<file path="src/rtl/dot_product_sched_pkg.sv">
// Shared constants for the time-multiplexed dot-product scheduler:
// FSM state codes and width helpers for the channel index and accumulator.
package dot_product_sched_pkg;

    localparam logic [1:0] ST_IDLE  = 2'd0;
    localparam logic [1:0] ST_MAC   = 2'd1;
    localparam logic [1:0] ST_FLUSH = 2'd2;
    localparam logic [1:0] ST_EMIT  = 2'd3;

    // Index width for a range of n values, never narrower than one bit.
    function automatic int clog2_min1(input int n);
        return (n > 1) ? $clog2(n) : 1;
    endfunction

    // Full-precision product / accumulator width for W-bit operands.
    function automatic int acc_width(input int w);
        return 2 * w;
    endfunction

endpackage

</file>
<file path="src/rtl/dot_product_scheduler_mac_unit.sv">
// Shared multiply-accumulate datapath: a registered product feeding a
// wrapping accumulator. clear zeroes both, step issues one multiply and
// folds the previous product in, flush folds the final product into acc.
// Optional build macro RELU_EN clamps a negative sum to zero on o_sum.
module mac_unit
    import dot_product_sched_pkg::*;
#(
    parameter int W = 16
) (
    input  logic                           clk,
    input  logic                           rst,
    input  logic                           i_clear,
    input  logic                           i_step,
    input  logic                           i_flush,
    input  logic signed [W-1:0]            i_a,
    input  logic signed [W-1:0]            i_w,
    output logic signed [acc_width(W)-1:0] o_sum
);

    localparam int AW = acc_width(W);

    logic signed [AW-1:0] r_prod;
    logic signed [AW-1:0] r_acc;
    logic signed [AW-1:0] w_prod;
    logic signed [AW-1:0] w_raw;

    // Operands are sign-extended before the multiply so the product is exact.
    assign w_prod = AW'(i_a) * AW'(i_w);
    assign w_raw  = r_acc + r_prod;

`ifdef RELU_EN
    assign o_sum = w_raw[AW-1] ? '0 : w_raw;
`else
    assign o_sum = w_raw;
`endif

    // Product/accumulator pipeline; the sum wraps modulo 2^AW.
    always_ff @(posedge clk) begin
        // NOTE: state registers use non-blocking assignments so every flop
        // samples pre-edge values and r_acc picks up the old r_prod.
        if (rst || i_clear) begin
            r_prod <= '0;
            r_acc  <= '0;
        end else if (i_step) begin
            r_prod <= w_prod;
            r_acc  <= w_raw;
        end else if (i_flush) begin
            r_acc  <= w_raw;
            r_prod <= '0;
        end
    end

endmodule

</file>
<file path="src/rtl/dot_product_scheduler.sv">
// Dot-product scheduler: accepts one activation vector, then walks a single
// MAC over C weight rows, emitting one valid/ready result per channel.
// Weight table WEIGHTS is flattened row-major: entry c*D+i at bits
// [(c*D+i)*W +: W]. Optional build macro RELU_EN (applied in mac_unit).
module dot_product_scheduler
    import dot_product_sched_pkg::*;
#(
    parameter int               W       = 16,
    parameter int               D       = 16,
    parameter int               C       = 4,
    parameter logic [C*D*W-1:0] WEIGHTS = '0
) (
    input  logic                           clk,
    input  logic                           rst,
    input  logic [D*W-1:0]                 packed_a,
    input  logic                           in_v,
    output logic                           in_rdy,
    output logic signed [acc_width(W)-1:0] out,
    output logic [clog2_min1(C)-1:0]       out_ch,
    output logic                           out_last,
    output logic                           out_v,
    input  logic                           out_rdy,
    output logic                           busy
);

    localparam int CW = clog2_min1(C);
    localparam int DW = clog2_min1(D);
    localparam int IW = clog2_min1(C * D);
    localparam int AW = acc_width(W);

    logic [1:0]           r_state;
    logic [D*W-1:0]       r_a;
    logic [CW-1:0]        r_c;
    logic [DW-1:0]        r_i;

    logic signed [W-1:0]  w_rom   [C*D];
    logic signed [W-1:0]  w_a_vec [D];
    logic [IW-1:0]        w_idx;
    logic signed [W-1:0]  w_a_elem;
    logic signed [W-1:0]  w_weight;
    logic signed [AW-1:0] w_sum;
    logic                 w_accept;
    logic                 w_emit_done;
    logic                 w_last_c;
    logic                 w_last_i;
    logic                 w_clear;
    logic                 w_step;
    logic                 w_flush;

    // Unpack the weight table and captured vector into indexable arrays.
    for (genvar k = 0; k < C * D; k++) begin : g_rom
        assign w_rom[k] = WEIGHTS[k*W +: W];
    end
    for (genvar j = 0; j < D; j++) begin : g_avec
        assign w_a_vec[j] = r_a[W*(D-j-1) +: W];
    end

    assign in_rdy = (r_state == ST_IDLE);
    assign busy   = (r_state != ST_IDLE);

    // Operand selection and per-cycle datapath control strobes.
    always_comb begin
        // NOTE: every output gets a default first, so no path leaves one
        // unassigned and no latch is inferred.
        w_idx       = IW'(int'(r_c) * D + int'(r_i));
        w_a_elem    = w_a_vec[r_i];
        w_weight    = w_rom[w_idx];
        w_accept    = 1'b0;
        w_emit_done = 1'b0;
        w_step      = 1'b0;
        w_flush     = 1'b0;
        w_last_c    = (r_c == CW'(C - 1));
        w_last_i    = (r_i == DW'(D - 1));
        case (r_state)
            ST_IDLE:  w_accept    = in_v;
            ST_MAC:   w_step      = 1'b1;
            ST_FLUSH: w_flush     = 1'b1;
            ST_EMIT:  w_emit_done = out_rdy;
            default:  ;
        endcase
        w_clear = w_accept || (w_emit_done && !w_last_c);
    end

    mac_unit #(.W(W)) u_mac (
        .clk     (clk),
        .rst     (rst),
        .i_clear (w_clear),
        .i_step  (w_step),
        .i_flush (w_flush),
        .i_a     (w_a_elem),
        .i_w     (w_weight),
        .o_sum   (w_sum)
    );

    // Input capture; the held copy isolates the MAC from later packed_a changes.
    always_ff @(posedge clk) begin
        // NOTE: r_a is deliberately left out of reset; it is only read after
        // a fresh capture, so clearing it would only add reset fan-out.
        if (w_accept) begin
            r_a <= packed_a;
        end
    end

    // Scheduler FSM, channel/element counters and result registers.
    always_ff @(posedge clk) begin
        if (rst) begin
            r_state  <= ST_IDLE;
            r_c      <= '0;
            r_i      <= '0;
            out      <= '0;
            out_ch   <= '0;
            out_last <= 1'b0;
            out_v    <= 1'b0;
        end else begin
            case (r_state)
                ST_IDLE: begin
                    if (in_v) begin
                        r_c     <= '0;
                        r_i     <= '0;
                        r_state <= ST_MAC;
                    end
                end
                ST_MAC: begin
                    r_i <= w_last_i ? '0 : r_i + DW'(1);
                    if (w_last_i) begin
                        r_state <= ST_FLUSH;
                    end
                end
                ST_FLUSH: begin
                    out      <= w_sum;
                    out_ch   <= r_c;
                    out_last <= w_last_c;
                    out_v    <= 1'b1;
                    r_state  <= ST_EMIT;
                end
                ST_EMIT: begin
                    if (out_rdy) begin
                        out_v <= 1'b0;
                        if (w_last_c) begin
                            r_state <= ST_IDLE;
                        end else begin
                            r_c     <= r_c + CW'(1);
                            r_i     <= '0;
                            r_state <= ST_MAC;
                        end
                    end
                end
                default: r_state <= ST_IDLE;
            endcase
        end
    end

endmodule

</file>
<file path="config.mk">
export PLATFORM = ihp-sg13g2
export DESIGN_NAME = dot_product_scheduler
export DESIGN_NICKNAME = d
export VERILOG_FILES = /design/src/rtl/dot_product_sched_pkg.sv /design/src/rtl/dot_product_scheduler_mac_unit.sv /design/src/rtl/dot_product_scheduler.sv
export SDC_FILE = /design/constraint.sdc
export NUM_CORES = 1
export LEC_CHECK = 0
export BUFFER_PORTS_ARGS = -buffer_cell sg13g2_buf_2
export CORE_MARGIN = 20
export CORE_UTILIZATION = 45
export DETAILED_ROUTE_END_ITERATION = 8
export HOLD_SLACK_MARGIN = 0.05
export PLACE_DENSITY = 0.62
export SYNTH_ARGS = -nofsm -noshare
export SYNTH_HDL_FRONTEND = slang
export SYNTH_HIERARCHICAL = 1
export SYNTH_SLANG_ARGS = --single-unit
</file>
<file path="constraint.sdc">
create_clock -name clk -period 8.15 [get_ports clk]
set_input_delay 0.4075 -clock clk [delete_from_list [all_inputs] [get_ports clk]]
set_output_delay 0.4075 -clock clk [all_outputs]
set_load 0.005 [all_outputs]
</file>
After elaboration in Yosys (flattened, before gate mapping)
Memories as Yosys holds them, arrays and structs flattened. Index checks and enable logic that the tools add are counted. Widths: inputs -> output; s select.

Word-level logic and storage cells: 72. Memories kept: 1. Output and inout bits: 38. Bits in registers: 364. Bits in read-only memories: 1024.

Equal/unequal tests: 9. Reductions and logical operators: 14. Add/sub/neg operators: 4. Mux-type cells: 29. Multipliers: 1. Bitwise operators: 2. $lt $le $gt $ge: 2.

Memory list: (name not given) (depth 64, width 16, rd ports 1, clocked after Yosys merged registers in 0, wr ports 0, RTL line dot_product_scheduler.sv:67) `w_weight = w_rom[w_idx];`.

Operators by type and width (count): $mux 32 (4); $bmux 16 s4 (1); $mux 16 (4); $add 32x32->32 (1); $mul 16x16->32 (1); $mux 4 (4); $mux 2 (6); $pmux 4 s3 (1); $ne 2x2->1 const B (4); $pmux 2 s4 (1); $reduce_and 4->1 (2); $reduce_bool 2->1 (4); $ge 7x7->1 const B (1); $not 6->7 (1); $add 6x4->6 (1); $eq 2x2->1 const B (3); $mux 1 (6); $ge 5x5->1 const B (1); $not 4->5 (1); $add 4x1->4 const B (1); $eq 4x4->1 const B (1); $pmux 2 s2 (1); $reduce_and 3->1 (1); $reduce_bool 3->1 (1); other kinds (8) (9).

Logic depth before layout (Yosys ltp)
Gate-level depths: netlist (run 1).

Word-level depth: 7. Gate-level depth with buffers: 43. Mapped depth without buffers: 32.

Hierarchy
Netlist (run 1), hierarchy kept.

By module, submodules not included: mac_unit (cells each 2921, instances 1, area an instance 31857.6 sq um, seq. area each 3135.3 sq um); dot_product_scheduler (cells each 1085, instances 1, area an instance 26271.9 sq um, seq. area each 14696.6 sq um).

Worst setup path after synthesis (run 1)
Ideal clock, no wire load.

Path type: reg2reg. Start point: reg u_mac.r_acc[0]. End point: reg u_mac.r_acc[31]. Library setup time: 0.122 ns. Path slack: 4.602 ns. Arrival time: 3.426 ns. Clock period less this slack: 3.548 ns. Cell stages (with the launch flop): 32. Cell sequence: dfrbpq_1 buf_1 a22oi_1 o21ai_1 a21oi_1 o21ai_1 a21oi_1 nor3_2 o21ai_1 a22oi_1 or4_1 buf_1 a221oi_1 o21ai_1 a221oi_1 nand2b_1 a21o_1 buf_1 o21ai_1 a22oi_1 a21oi_1 nor2_1 nor3_1 nor2_1 o21ai_1 a21oi_1 o21ai_1 buf_1 nand2b_1 nand4_1 xor2_1 nor2_1.

Cells in the longest elaborated chain, start to end: 3.

RTL lines: start, declared (RTL line dot_product_scheduler_mac_unit.sv:23) `logic signed [AW-1:0] r_acc;`; start signal, assigned (RTL line dot_product_scheduler_mac_unit.sv:46) `r_acc <= w_raw;`; start signal, assigned (RTL line dot_product_scheduler_mac_unit.sv:48) `r_acc <= w_raw;`; $add 32x32->32 * (RTL line dot_product_scheduler_mac_unit.sv:29) `assign w_raw = r_acc + r_prod;`; $mux 32 (RTL line dot_product_scheduler_mac_unit.sv:47) `end else if (i_flush) begin`; $mux 32 * (RTL line dot_product_scheduler_mac_unit.sv:44) `end else if (i_step) begin`.

Every way passes the cells marked *; elsewhere a longest branch is shown, timed or not. The select of a mux whose other input is x is not followed. A chain may end at the register's enable or synchronous reset.

Worst setup path in the final report (run 1)
Start point: reg u_mac.r_acc[0]. End point: reg out[30].

Cells in the longest elaborated chain, start to end: 1.

RTL lines: $add 32x32->32 (RTL line dot_product_scheduler_mac_unit.sv:29); net w_sum[30] (RTL line dot_product_scheduler.sv:41) `logic signed [AW-1:0] w_sum;`; end signal, assigned (RTL line dot_product_scheduler.sv:130) `out <= w_sum;`; end, declared (RTL line dot_product_scheduler.sv:18) `output logic signed [acc_width(W)-1:0] out,`.

The timed path passes the listed nets, and every way through them passes these cells.

==> results of run 1 <==
-- logic make-up (layout without fill, tap and decap cells) --
kind of cell              count (synthesis)  count (layout)  synth area share (%)
muxes                                   327             327                 11.07
buffers and inverters                   486             662                 9.367
and+or+nand+nor                        1416            1416                 20.18
other                                     3             381               0.03746
DFF                                     364             364                 30.68
xor gates and xnor gates                603             603                 15.06
AOI/OAI and AO/OA                       807             807                 13.61
-- cell usage in the layout, fill, tap and decap left out, types with 67 or more instances in the layout --
cell,n
buf_1,194
tiehi,364
nor3_1,70
xor2_1,149
nand2b_1,67
mux2_1,302
buf_2,297
a22oi_1,103
nand2_1,556
o21ai_1,332
xnor2_1,454
inv_1,109
a21oi_1,279
or2_1,68
and2_1,102
nor2_1,317
dfrbpq_1,364
-- worst paths after layout --
path | start | to | slack, ns | cells after the start
worst max-delay path | u_mac/r_acc[0] | out[30] | 4.23 | 27
worst min register to register | out[25] | out[25] | 0.30 | 2
worst max register to register | u_mac/r_acc[0] | out[30] | 4.23 | 27
worst min-delay path | out[25] | out[25] | 0.30 | 2
-- metal layers --
layer	vias up	GRT usage, %	part of all wire (%)
Metal2	12240	22.35	49
Metal5	-	0	0.025
Metal1	14400	-	-
Metal3	353	17.94	49
Metal4	2	0.1158	2.0
-- through the flow --
step                      setup slack, ns  area, µm²  utilization, %
final                               4.233      62770           49.20
after global routing                3.785      62770           49.20
after CTS                           4.253      62770           49.20
after detailed placement            4.293      60150           47.15
after global placement              4.328      60150           47.15
after floorplan                     4.602      60880               -
-- sequential cells by signal (all words and copies together), names as in the netlist --
name	count
r_state	2
u_mac/r_acc	32
r_c	2
r_i	4
out	32
u_mac/r_prod	32
out_last	1
r_a	256
out_v	1
out_ch	2
-- critical path: stages, from the launching register on --
cell and delay (ns):
dfrbpq_1 0.20, a22oi_1 0.13, o21ai_1 0.12, a21oi_1 0.13
o21ai_1 0.12, a21oi_1 0.14, nor3_2 0.09, o21ai_1 0.17
a22oi_1 0.13, or4_1 0.25, a221oi_1 0.23, o21ai_1 0.13
a221oi_1 0.25, nand2b_1 0.10, a21o_1 0.17, o21ai_1 0.05
a22oi_1 0.12, a21oi_1 0.11, nor2_1 0.08, nor3_1 0.12
nor2_1 0.09, o21ai_1 0.10, a21oi_1 0.12, o21ai_1 0.21
xnor2_1 0.17, xor2_1 0.13, nand2_1 0.06, a21oi_1 0.06
-- cell type report --
type	instances	share of cell area, %
inverter	112	0.9886
timing repair buffer	491	6.536
clock buffer	58	4.157
tie	381	4.405
clock inverter	1	0.008672
sequential	364	28.41
multi-input combinational	3153	55.50
==> qor.csv, run 1 <==
stage,metric,value,unit
clock_tree,# H-tree levels,3,
clock_tree,Clock Sink Count,364,
routing,Final ANT Viol Nets,0,
sta,final hold vios,0,
clock_tree,CTS tree,done,
worst_setup_path,critical path class,flop to flop,
status,status,completed,
die,Rows,94,
cells_and_area,Diodes inserted,0,
cells_and_area,share of cells above drive strength 1,8.443,%
worst_setup_path,Setup crit end kind,flop,
clock_tree,"Clk pin slew, worst setup/hold paths",0.02,ns
synthesis,Yosys cell types,43,
sta,setup TNS,0,ns
global_routing,vias in the first global route,27590,
sta,Setup Skew,0.008860,ns
cells_and_area,fill count,7615,
sta,RSZ-0062 raised after global routing,no,
sta,Final setup viols,0,
synthesis,syn_area_per_cell,14.51,µm²
routing,Iter 0 DRT Violations,1257,
die,Core Region,0.1276,mm²
worst_setup_path,Critical Path Source Type,flop,
sta,min cycle time layout,3.917,ns
cells_and_area,Area Overhead vs Synth,7.974,%
worst_setup_path,Required @ worst endpoint,8.30,ns
global_routing,initial antenna violation count,0,
die,n_taps,0,
routing,WL Metal3,61340,µm
sta,Tcrit/Tclk final,48.07,%
routing,Metal4 WL,2476,µm
sta,Slew headroom,69.69,%
clock_tree,CTS Buf Count,55,
placement,HPWL after DPL,103900,µm
cells_and_area,Non-Filler Instances,4560,
routing,Metal2 wire length,62080,µm
sta,pins over their fanout limit,0,
synthesis,top post-synthesis cells by area,"dfrbpq_1, xnor2_1, mux2_1",
global_routing,largest net degree at the start of global routing,44,
routing,via count,27000,
die,initial core utilization,45.57,%
sta,Worst-Margin Slew,0.7601,ns
clock_tree,post-CTS resize count,0,
placement,Port Buffers,297,
synthesis,Syn Inst Count,4006,
routing,DRT Pass-1 Iters,5,
synthesis,Yosys top cell area share,30.68,%
clock_tree,clk buf depth,3,
sta,"Slew Viols, Final",0,
clock_tree,worst skew pair latency,0.28,ns
synthesis,Post-Syn Area,0.05813,mm²
worst_setup_path,peak fanout along the critical path,4,
cells_and_area,area of the multi-input gates,0.03483,mm²
placement,RePlAce Congestion,0.5974,
placement,Cell Count Post-Placement,4501,
sta,Fin Hold WS,0.2951,ns
cells_and_area,Final nets,4818,
cells_and_area,FF/Latch Area,0.01783,mm²
hold_path,HP Class,flop to flop,
routing,DR vias/cell,5.921,
die,die height,399.4,µm
synthesis,Commonest cells post-synth,"nand2_1, xnor2_1, dfrbpq_1",
routing,# DRC,0,
synthesis,Yosys top cell by area,dfrbpq_1,
die,Chip Width,399.4,µm
global_routing,Tot GR Track Use,10.01,%
routing,wire per inst,27.62,µm
routing,"wirelength, routed",125900,µm
die,I/O pins,298,
job,Max Cap Viol,0,
global_routing,total global routing overflow,0,
worst_setup_path,Worst Path Arrival,4.07,ns
synthesis,Ys Warns,4,
clock_tree,post-CTS setup buffers,0,
synthesis,Most used DFF post-synth,dfrbpq_1,
synthesis,part of the Yosys area used for sequential elements,30.68,%
global_routing,first-pass GRT wire length,188600,µm
synthesis,most numerous cell in the Yosys netlist,nand2_1,
synthesis,Yosys reg bits,364,
die,Die Area,0.1595,mm²
clock_tree,clk root buf,buf_16,
clock_tree,"Hold-fix buffers, CTS",0,
sta,Max Clk Rate,255.3,MHz
Power of run 1 is left out: the tool's default activity adds up to more than one toggle a clock period on the data nets, which glitch-free logic cannot reach.
==> run 2: changes to the inputs <==
- PLACE_DENSITY: 0.62 -> 0.64
- clock period: 8.15 -> 3.1 ns (I/O delays scaled with it)
==> run 2 against run 1 <==
  * The flow now finishes with violations (setup timing)
  * Register-to-register slack got worse by 5.0 ns
  * Hold slack got worse by 0.20 ns
  * Core utilization is 4.0 points higher
  * Sequential cell count unchanged
  * Die area stayed put
  * Via count rose by 9.0%
  * Critical path depth rose by 6
  * Clock skew increased by 0.0023 ns
  * Sequential share of layout area is 2.1 points lower
  * Setup slack got worse by 5.0 ns
==> qor.csv, run 2 (same netlist as run 1, synthesis figures left out) <==
stage,metric,value,unit,change
clock_tree,CTS tree,done,,
cells_and_area,Biggest register,r_a,,
sta,Max Clk Rate,257.4,MHz,+0.84%
routing,wire per inst,28.48,µm,+3.1%
hold_path,hold depth,2,,unchanged
hold_path,worst hold path startpoint,packed_a[65],,
global_routing,first-pass GRT wire length,205100,µm,+8.8%
sta,Worst-Margin Slew,0.7623,ns,+0.002208 ns
die,Core Region,0.1276,mm²,unchanged
die,Chip Width,399.4,µm,unchanged
cells_and_area,Area Overhead vs Synth,16.71,%,
cells_and_area,Non-Filler Instances,4923,,+8.0%
global_routing,vias in the first global route,29270,,+6.1%
die,n_taps,0,,unchanged
sta,RSZ-0062 raised after global routing,yes,,
routing,DR vias/cell,5.976,,+0.93%
placement,pre-CTS WS,-0.4975,ns,-4.790 ns
die,initial core utilization,45.57,%,unchanged
worst_setup_path,"most used cell, CP",o21ai_1,,
worst_setup_path,Reg2Reg Setup Slack,-0.78,ns,-5.02 ns
clock_tree,"Clk pin slew, worst setup/hold paths",0.03,ns,about the same
cells_and_area,Final nets,5179,,+7.5%
hold_path,HP Class,primary input to flop,,
worst_setup_path,Worst Path Arrival,4.05,ns,-0.02 ns
routing,DRT Pass-1 Iters,7,,+2
worst_setup_path,Setup crit end kind,flop,,
die,die height,399.4,µm,unchanged
worst_setup_path,FF-to-FF Start,u_mac/r_prod[1],,
cells_and_area,share of cells above drive strength 1,8.476,%,+0.033 points
status,status,"finished, violations left",,
placement,"Cell Area, Placed",0.06050,mm²,+0.57%
die,Rows,94,,unchanged
sta,final hold vios,0,,unchanged
placement,Cell Count Post-Placement,4541,,+0.89%
hold_path,Hold EP,r_a[65],,
placement,RePlAce Congestion,0.5917,,-0.95%
cells_and_area,fill count,7150,,-6.1%
sta,post-route setup slack,-0.7846,ns,-5.017 ns
worst_setup_path,R2R cell count,33,,+22%
sta,pins over their fanout limit,0,,unchanged
worst_setup_path,Critical Path Source Type,flop,,
clock_tree,Clock Sink Count,364,,unchanged
job,Max Cap Viol,0,,unchanged
cells_and_area,Final Util,53.18,%,+4.0 points
placement,Port Buffers,297,,unchanged
global_routing,total global routing overflow,0,,unchanged
cells_and_area,design area,0.06785,mm²,+8.1%
routing,via count,29420,,+9.0%
sta,Slew headroom,69.60,%,-0.088 points
cells_and_area,"most common cell after layout, fill and taps aside",nand2_1,,
routing,"wirelength, routed",140200,µm,+11%
sta,Tcrit/Tclk final,125.3,%,+77 points
worst_setup_path,peak fanout along the critical path,4,,unchanged
routing,# DRC,0,,unchanged
worst_setup_path,critical path class,flop to flop,,
worst_setup_path,reg2reg end,u_mac/r_acc[31],,
sta,Final setup viols,21,,+21
worst_setup_path,slowest CP cell,or4_1,,
die,I/O pins,298,,unchanged
sta,min cycle time layout,3.885,ns,-0.03270 ns
die,Die Area,0.1595,mm²,unchanged
cells_and_area,FF/Latch Area,0.01783,mm²,about the same
worst_setup_path,highest cell delay on the worst timing path,0.23,ns,-0.02 ns
global_routing,Tot GR Track Use,10.89,%,+0.88 points
routing,Final ANT Viol Nets,0,,unchanged
cells_and_area,most frequent cells in the layout,"nand2_1, xnor2_1, tiehi",,
clock_tree,worst skew pair latency,0.29,ns,about the same
clock_tree,CTS Buf Count,55,,unchanged
global_routing,largest net degree at the start of global routing,44,,unchanged
placement,HPWL after DPL,103200,µm,-0.65%
worst_setup_path,Required @ worst endpoint,3.27,ns,-5.03 ns
cells_and_area,max FFs per register,256,,unchanged
clock_tree,# H-tree levels,3,,unchanged
clock_tree,clk buf depth,3,,unchanged
sta,Setup Skew,0.01119,ns,+0.002325 ns
clock_tree,clk root buf,buf_16,,
routing,Iter 0 DRT Violations,1659,,+32%
cells_and_area,area of the multi-input gates,0.03493,mm²,+0.29%
sta,"Slew Viols, Final",0,,unchanged
global_routing,initial antenna violation count,2,,+2
status,failing checks,setup timing,,
## run 2: cell types whose count changed in the layout (fill, tap and decap cells not counted), moves of 3 or more
cell and delta:
buf_2 +8, nor3_1 -3, a21oi_2 +9, dlygate4sd3_1 +254, nor2_2 +7, antennanp +3, a21oi_1 -9, nor3_2 +3
buf_1 +96, nor2_1 -7
## run 2: worst max-delay path, delay by kind of cell (launching register included)
family	cells	cell delay, ns
xor gates and xnor gates	1	0.12
DFF	1	0.19
AOI/OAI and AO/OA	18	2.22
and+or+nand+nor	8	0.63
buffers and inverters	6	0.62
## run 2: metal layers
layer / wire length, µm / share of wire (%) / GRT usage [%] / vias to the layer above
Metal3: 62200 / 44 / 17.96 / 685
Metal4: 5631 / 4.0 / 0.2947 / 2
Metal2: 72380 / 52 / 26.09 / 13590
Metal1: - / - / - / 15140
Metal5: 5 / 0.0036 / 0 / -
## run 2: how the worst max path moves through the flow
stage / from / end / cells after the start
finish: u_mac/r_prod[1] / u_mac/r_acc[31] / 33
global route: u_mac/r_prod[1] / u_mac/r_acc[31] / 33
CTS: u_mac/r_acc[1] / out[20] / 36
detailed placement: u_mac/r_prod[1] / u_mac/r_acc[31] / 28
global placement: u_mac/r_prod[1] / u_mac/r_acc[31] / 27
floorplan: u_mac/r_prod[0] / u_mac/r_acc[31] / 31
## run 2: per-stage QoR
stage               setup TNS, ns  hold slack (ns)
finish                     -8.320          0.09899
global route               -13.81          0.05452
CTS                        -5.315          0.05041
detailed placement         -2.634           0.2898
global placement           -1.929           0.2884
floorplan                  -1.374           0.2506
## run 2: final cells by class
cell class                 instances  share of cell area (%)
tie                              381                   4.076
inverter                         112                  0.9146
clock buffer                      57                   3.811
timing repair buffer             852                   13.38
clock inverter                     1                 0.01605
sequential                       364                   26.28
multi-input combinational       3153                   51.49
antenna                            3                 0.02407
## run 2: timing repair
| item | in CTS | in global routing |
|---|---|---|
| endpoints found under the setup margin | 12 | 28 |
| gates resized for setup | 7 | 16 |
| hold endpoints to repair | 227 | 27 |
| setup buffers | 96 | 20 |
| pin swaps | 24 | 29 |
| hold buffers | 227 | 27 |
Power of run 2 is left out for the same reason.
